==> config.mk <==
export PLATFORM = asap7
export DESIGN_NAME = card7seg
export DESIGN_NICKNAME = d
export VERILOG_FILES = /design/src/rtl/card7seg.sv
export SDC_FILE = /design/constraint.sdc
export NUM_CORES = 1
export LEC_CHECK = 0
export BUFFER_PORTS_ARGS = -buffer_cell BUFx2_ASAP7_75t_R
export CAP_MARGIN = 40
export CORE_MARGIN = 1
export CORE_UTILIZATION = 35
export CORNER = BC
export CTS_BUF_LIST = BUFx4_ASAP7_75t_R
export CTS_CLUSTER_SIZE = 40
export DETAILED_ROUTE_END_ITERATION = 6
export GPL_TIMING_DRIVEN = 1
export PLACE_DENSITY = 0.56
export SLEW_MARGIN = 20
export SYNTH_ARGS = -nofsm -noshare
export SYNTH_HDL_FRONTEND = slang
export SYNTH_SLANG_ARGS = --single-unit
==> constraint.sdc <==
# times in ps, capacitances in fF
create_clock -name clk -period 140 [get_ports clk]
set_input_delay 7 -clock clk [delete_from_list [all_inputs] [get_ports clk]]
set_output_delay 7 -clock clk [all_outputs]
set_load 0.5 [all_outputs]
==> src/rtl/card7seg.sv <==
// Card-code to 7-segment decoder with a registered output and synchronous clear.
// Define CARD7SEG_ACTIVE_LOW_EN for boards whose segments light on 0.
module card7seg (
    input  logic       clk,
    input  logic       rst,
    input  logic [3:0] SW,
    output logic [6:0] HEX0
);

`ifdef CARD7SEG_ACTIVE_LOW_EN
    localparam logic [6:0] POL = 7'b1111111;
`else
    localparam logic [6:0] POL = 7'b0000000;
`endif

    logic [6:0] seg_d;
    logic [6:0] hex_q;

    // Table is active-high {a..g}; POL flips it for the board polarity.
    always_comb begin
        seg_d = 7'b0000000;
        case (SW)
            4'd1:    seg_d = 7'b1110111;
            4'd2:    seg_d = 7'b1101101;
            4'd3:    seg_d = 7'b1111001;
            4'd4:    seg_d = 7'b0110011;
            4'd5:    seg_d = 7'b1011011;
            4'd6:    seg_d = 7'b1011111;
            4'd7:    seg_d = 7'b1110000;
            4'd8:    seg_d = 7'b1111111;
            4'd9:    seg_d = 7'b1111011;
            4'd10:   seg_d = 7'b1111110;
            4'd11:   seg_d = 7'b0111100;
            4'd12:   seg_d = 7'b1110011;
            4'd13:   seg_d = 7'b0110111;
            default: seg_d = 7'b0000000;
        endcase
    end

    always_ff @(posedge clk) begin
        if (rst) begin
            hex_q <= POL;
        end else begin
            hex_q <= seg_d ^ POL;
        end
    end

    assign HEX0 = hex_q;

endmodule

==> PnR_summary.wiki, run 1 <==
{| class="wikitable"
! Metric !! Value
|-
| Run status || finished, final reports clean
|-
| Die Span Y || 6.025 um
|-
| Kind of launch point of the worst setup path || register
|-
| DIE WIDTH || 6.025 um
|-
| Vias in the first global route || 401
|-
| H-tree level count || 1
|-
| Post-detailed-route wirelength per cell || 0.8913 um
|-
| Max-cap violations || 0
|-
| Top cells by area, synth || DFFHQNx1_ASAP7_75t_R (36%), INVx1_ASAP7_75t_R (7.7%), AND3x1_ASAP7_75t_R (6.2%), AO21x1_ASAP7_75t_R (6.2%), BUFx6f_ASAP7_75t_R (5.1%)
|-
| Die area || 36.30 um2
|-
| Global router's overall resource usage || 3.479%
|-
| Worst hold path type || input port to register
|-
| Power per standard cell area || 28800 nW/um2
|-
| Placeable core region || 15.10 um2
|-
| Maximum ir drop on the vdd rail || 5827 uV
|-
| Summed negative setup slack over all endpoints || 0 ps
|-
| Required time of the worst setup path || 133 ps
|-
| Final Critical Period || 94.33 ps
|-
| Most used standard cells in the synthesized netlist || INVx1_ASAP7_75t_R (10), DFFHQNx1_ASAP7_75t_R (7), AND3x1_ASAP7_75t_R (4), AO21x1_ASAP7_75t_R (4)
|-
| Max FFs per register || 7
|-
| Post-detailed-routing wire length || 82 um
|-
| Relative slew slack || 87.42%
|-
| Number of buffers inserted during clock tree synthesis || 3
|-
| Area growth from synthesis to layout || 34.18%
|-
| Final cell utilization of the core || 50.39%
|-
| Vias after detailed routing || 412
|-
| Final count of hold timing violations || 0
|-
| Max Clock Freq || 10600 MHz
|-
| Sequential fraction of the synthesis area || 35.99%
|-
| Largest net degree at the start of global routing || 14
|-
| Most repeated cell in the gate-level netlist after synthesis || INVx1_ASAP7_75t_R
|-
| Pre-Repair DR Iteration Count || 1
|-
| Clk buf depth || 2
|-
| ANT cells || 0
|-
| Crit. End Element || primary output
|-
| Worst-margin pin slew || 40.27 ps
|-
| Number of max-slew violations in the final report || 0
|-
| Global-route wire length before repair || 149 um
|-
| Post-cts sizing count || 0
|-
| Boundary pin count || 13
|-
| Starting Density || 37.55%
|-
| Ratio of cells with drive above 1 in the final layout || 40.63%
|-
| Clock tree sinks || 7
|-
| Post-route worst hold slack || 2.210 ps
|-
| Final cycle utilization of the critical path || 67.38%
|-
| Portion of synthesized cell area occupied by the leading cell type || 35.99%
|-
| Gp weighted congestion || 0.4692
|-
| Static power due to leakage || 4.061 nW
|-
| Post-CTS setup buffer count || 0
|-
| Final antenna-violating net count || 0
|-
| TritonCTS clock tree || done
|-
| Clock slew at reported path FFs || 9 ps
|-
| Critical path class || register to primary output
|-
| Synthesized area divided by synthesized cell count || 0.1182 um2
|-
| Cell accounting for the most synthesized area || DFFHQNx1_ASAP7_75t_R
|-
| Sum of internal, switching and leakage power || 219.2 uW
|-
| Instance count of the mapped netlist || 48
|-
| Post-detail-place hpwl || 65.30 um
|-
| DRC marker count from the first detailed-route iteration || 0
|-
| Number of distinct library cells after synthesis || 22
|-
| Endpoint arrival time on the critical path || 87 ps
|-
| Number of endpoints failing setup at the final stage || 0
|-
| Cell depth of the worst min-delay path || 3
|-
| Via-per-instance ratio || 4.478
|-
| Post-route DRC || 0
|-
| Port buffer count || 12
|-
| Total number of nets in the final design || 71
|-
| Library cell used as clock root buffer || BUFx4_ASAP7_75t_R
|-
| Grt ovf || 0
|-
| Post-synthesis net count || 54
|-
| Yosys warning count || 1
|-
| FP Rows || 14
|-
| Most used DFF post-synth || DFFHQNx1_ASAP7_75t_R
|-
| Critical path fanouts, max || 1
|-
| Async S/R FF share, synth || 0%
|-
| FF+latch count, synth || 7
|-
| Hold_buf cts || 3
|-
| Setup repair after global routing missed its margin || no
|-
| Summed instance area of the synthesized netlist || 5.672 um2
|}
[worst max-delay path: stages (launching register included)]
cell and delay [ps]:
DFFHQNx1_ASAP7_75t_R 35, INVx1_ASAP7_75t_R 6, BUFx2_ASAP7_75t_R 13
[through the flow]
step | instances | area (um2) | setup WS, ps
final | 92 | 7.611 | 45.67
after detailed placement | 85 | 6.984 | 27.77
after global placement | 85 | 6.984 | 28.04
after global routing | 92 | 7.611 | 41.27
after floorplan | 48 | 5.672 | 50.14
after CTS | 92 | 7.611 | 45.11
[where the power goes]
part	internal [mW]	leakage, nW	switching (mW)	total, mW
logic	0.0210	2.65	0.0213	0.0423
registers	0.0814	1.10	0.00153	0.0830
clock network	0.0675	0.304	0.0264	0.0939
[layout by cell type (no fill, tap or decap), drive strengths merged]
cell type  instances
INV               12
BUF               19
AND5               1
OR3                2
MAJ                1
AND4               1
AND3               4
OR2                1
NAND2              1
OA211              1
OR4                2
DFFHQN             7
AO21               4
NOR2               3
AOI21              2
OAI21              2
AO221              1
[routing by layer]
metal  track usage (%)  wire length [um]  vias up
M7                   0                 0        -
M6                   0                 0        0
M5               4.172                 7        0
M4               2.148                13        7
M3               5.576                33       22
M2               5.726                27      194
M1                   -                 -      189
[kinds of logic after synthesis]
kind of cell | count (synthesis) | share of synthesized area, %
buffers and inverters | 15 | 16.97
adder cells (fa/ha/maj) | 1 | 2.314
AND/OR/NAND/NOR | 15 | 25.71
AO/OA/AOI/OAI | 10 | 19.02
flip-flops | 7 | 35.99
[worst paths after layout]
path / startpoint / slack (ps) / end
worst max-delay path: HEX0[5]$_SDFF_PP0_ / 46 / HEX0[5]
worst min-delay path: SW[1] / 2 / HEX0[1]$_SDFF_PP0_
[final cells by class]
| type | count | area, um2 |
|---|---|---|
| multi-input cells | 26 | 2.668 |
| well taps | 28 | 0.8165 |
| inverters | 12 | 0.5832 |
| clock buffers | 4 | 0.4082 |
| fillers | 89 | 7.494 |
| repair buffers | 15 | 1.094 |
| flip-flops and latches | 7 | 2.041 |
No activity file was read; power rests on OpenSTA's default activity.
==> run 2, diff against run 1 <==
==> constraint.sdc (replaced) <==
# times in ps, capacitances in fF
create_clock -name clk -period 90 [get_ports clk]
set_input_delay 4.5 -clock clk [delete_from_list [all_inputs] [get_ports clk]]
set_output_delay 4.5 -clock clk [all_outputs]
set_load 0.5 [all_outputs]
==> run 2 against run 1 <==
The flow now finishes with violations (negative setup slack); critical path depth unchanged; worst hold slack improved by 0.74 ps; first-iteration DRC count increased by 6; final cell count increased by 11%.
==> PnR_summary.wiki, run 2 (synthesis gave the netlist of run 1 again) <==
{| class="wikitable"
! Metric !! Value
|-
| Clock tree sinks || 7 (unchanged)
|-
| FP Rows || 14 (unchanged)
|-
| Pre-Repair DR Iteration Count || 3 (+2)
|-
| Worst-margin pin slew || 31.10 ps (-9.167 ps)
|-
| Maximum ir drop on the vdd rail || 8861 uV (+52%)
|-
| CP cell instances || INVx1 > BUFx3
|-
| Power per standard cell area || 41590 nW/um2 (+44%)
|-
| Final antenna-violating net count || 0 (unchanged)
|-
| Global-route wire length before repair || 160 um (+7.4%)
|-
| Final cycle utilization of the critical path || 102.1%
|-
| Final Critical Period || 91.92 ps
|-
| Number of endpoints failing setup at the final stage || 7 (+7)
|-
| Static power due to leakage || 4.963 nW (+22%)
|-
| Relative slew slack || 90.28% (+2.9 points)
|-
| M4 WL || 12 um (-7.7%)
|-
| Worst slack at placement || -12.80 ps (-40.57 ps)
|-
| Vias after detailed routing || 452 (+9.7%)
|-
| Critical path fanouts, max || 1 (unchanged)
|-
| Global router's overall resource usage || 3.769% (+0.29 points)
|-
| Most common library cell in the layout ignoring fill and taps || BUFx3_ASAP7_75t_R
|-
| Cell depth of the worst min-delay path || 4 (+1)
|-
| Summed negative setup slack over all endpoints || -11.44 ps (-11.44 ps)
|-
| Slowest-stage cell, CP || DFFHQNx1_ASAP7_75t_R
|-
| Vias in the first global route || 457 (+14%)
|-
| Run status || finished with violations
|-
| Setup repair after global routing missed its margin || yes
|-
| Max incr delay on CP || 35 ps (about the same)
|-
| Number of buffers inserted during clock tree synthesis || 3 (unchanged)
|-
| Depth of the critical timing path with buffers and inverters included || 2 (unchanged)
|-
| Required time of the worst setup path || 86 ps (-48 ps)
|-
| Wire length on M3 || 41 um (+24%)
|-
| Area growth from synthesis to layout || 52.43%
|-
| Final count of hold timing violations || 0 (unchanged)
|-
| Filler Cells Inserted || 93 (+4.5%)
|-
| Post-route DRC || 0 (unchanged)
|-
| Placeable core region || 15.10 um2 (unchanged)
|-
| Grt ovf || 0 (unchanged)
|-
| Post-detail-place hpwl || 77.40 um (+19%)
|-
| TritonCTS clock tree || done
|-
| ANT cells || 0 (unchanged)
|-
| Endpoint arrival time on the critical path || 87 ps (about the same)
|-
| Critical path class || register to primary output
|-
| Via-per-instance ratio || 4.431 (-1.0%)
|-
| Final cell count without fillers || 102 (+11%)
|-
| Die Span Y || 6.025 um (unchanged)
|-
| DRC marker count from the first detailed-route iteration || 6 (+6)
|-
| Boundary pin count || 13 (unchanged)
|-
| DIE WIDTH || 6.025 um (unchanged)
|-
| Post-detailed-routing wire length || 90 um (+9.8%)
|-
| Starting Density || 37.55% (unchanged)
|-
| Clock slew at reported path FFs || 9 ps (about the same)
|-
| Smallest setup slack after layout || -1.918 ps (-47.58 ps)
|-
| Kind of launch point of the worst setup path || register
|-
| Worst hold path type || input port to register
|-
| Library cell used as clock root buffer || BUFx4_ASAP7_75t_R
|-
| H-tree level count || 1 (unchanged)
|-
| Total routed wire length on the M2 layer || 26 um (-3.7%)
|-
| Die area || 36.30 um2 (unchanged)
|-
| Max Clock Freq || 10880 MHz
|-
| Ratio of cells with drive above 1 in the final layout || 48.65% (+8.0 points)
|-
| Leading cell types in the layout, fill and taps excluded || BUFx3_ASAP7_75t_R (16), INVx1_ASAP7_75t_R (10), BUFx2_ASAP7_75t_R (8)
|-
| Port buffer count || 12 (unchanged)
|-
| Family of cells with the greatest summed delay on the critical path || flip-flops
|-
| Max FFs per register || 7 (unchanged)
|-
| Clk buf depth || 2 (unchanged)
|-
| Number of buffers and inverters on the critical path || 2 (unchanged)
|-
| Largest net degree at the start of global routing || 11 (-3)
|-
| Crit. End Element || primary output
|-
| Post-detailed-route wirelength per cell || 0.8824 um (-1.0%)
|-
| Gp weighted congestion || 0.4594 (-2.1%)
|-
| Violated checks || negative setup slack
|-
| Number of max-slew violations in the final report || 0 (unchanged)
|-
| # placed instances || 95 (+12%)
|-
| Max-cap violations || 0 (unchanged)
|-
| Total number of nets in the final design || 81 (+14%)
|}
## run 2: where the power goes
part	internal [mW]	switching (mW)
registers	0.127	0.00246
logic	0.0477	0.0364
clock network	0.105	0.0412
total	0.279	0.0801
## run 2: worst paths after layout
kind	slack [ps]	start	end
worst min-delay path	3	rst	HEX0[3]$_SDFF_PP0_
worst max-delay path	-2	HEX0[3]$_SDFF_PP0_	HEX0[3]
## run 2: metal layers
metal	part of all wire, %	vias up	global-route usage (%)
M1	-	209	-
M2	29	214	5.503
M3	46	20	6.856
M4	13	9	2.148
M5	10	0	4.417
M6	0	0	0
M7	0	-	0
## run 2: cell type report
cell class,count,area (um2),area share [%]
Tap cell,28,0.8165,9.444
Inverter,12,0.5832,6.745
Sequential cell,7,2.041,23.61
Clock buffer,4,0.4082,4.722
Timing Repair Buffer,25,2.129,24.62
Multi-Input combinational cell,26,2.668,30.86
## run 2: through the flow
stage	area [um2]	power [mW]	hold slack (ps)	util [%]
after global routing	8.646	0.3721	3.778	57.24
after detailed placement	7.917	0.2098	27.64	52.41
after CTS	8.646	0.3619	2.824	57.24
after floorplan	5.672	0.1793	0.8779	-
final	8.646	0.3596	2.950	57.24
after global placement	7.917	0.2092	27.12	52.41
## run 2: what timing repair did
item                                    CTS  global route
cloned                                    0             0
setup buffers                             0             0
endpoints found under the setup margin    7             7
gates resized for setup                   7             0
hold endpoints to repair                  3             0
hold buffers                              3             0
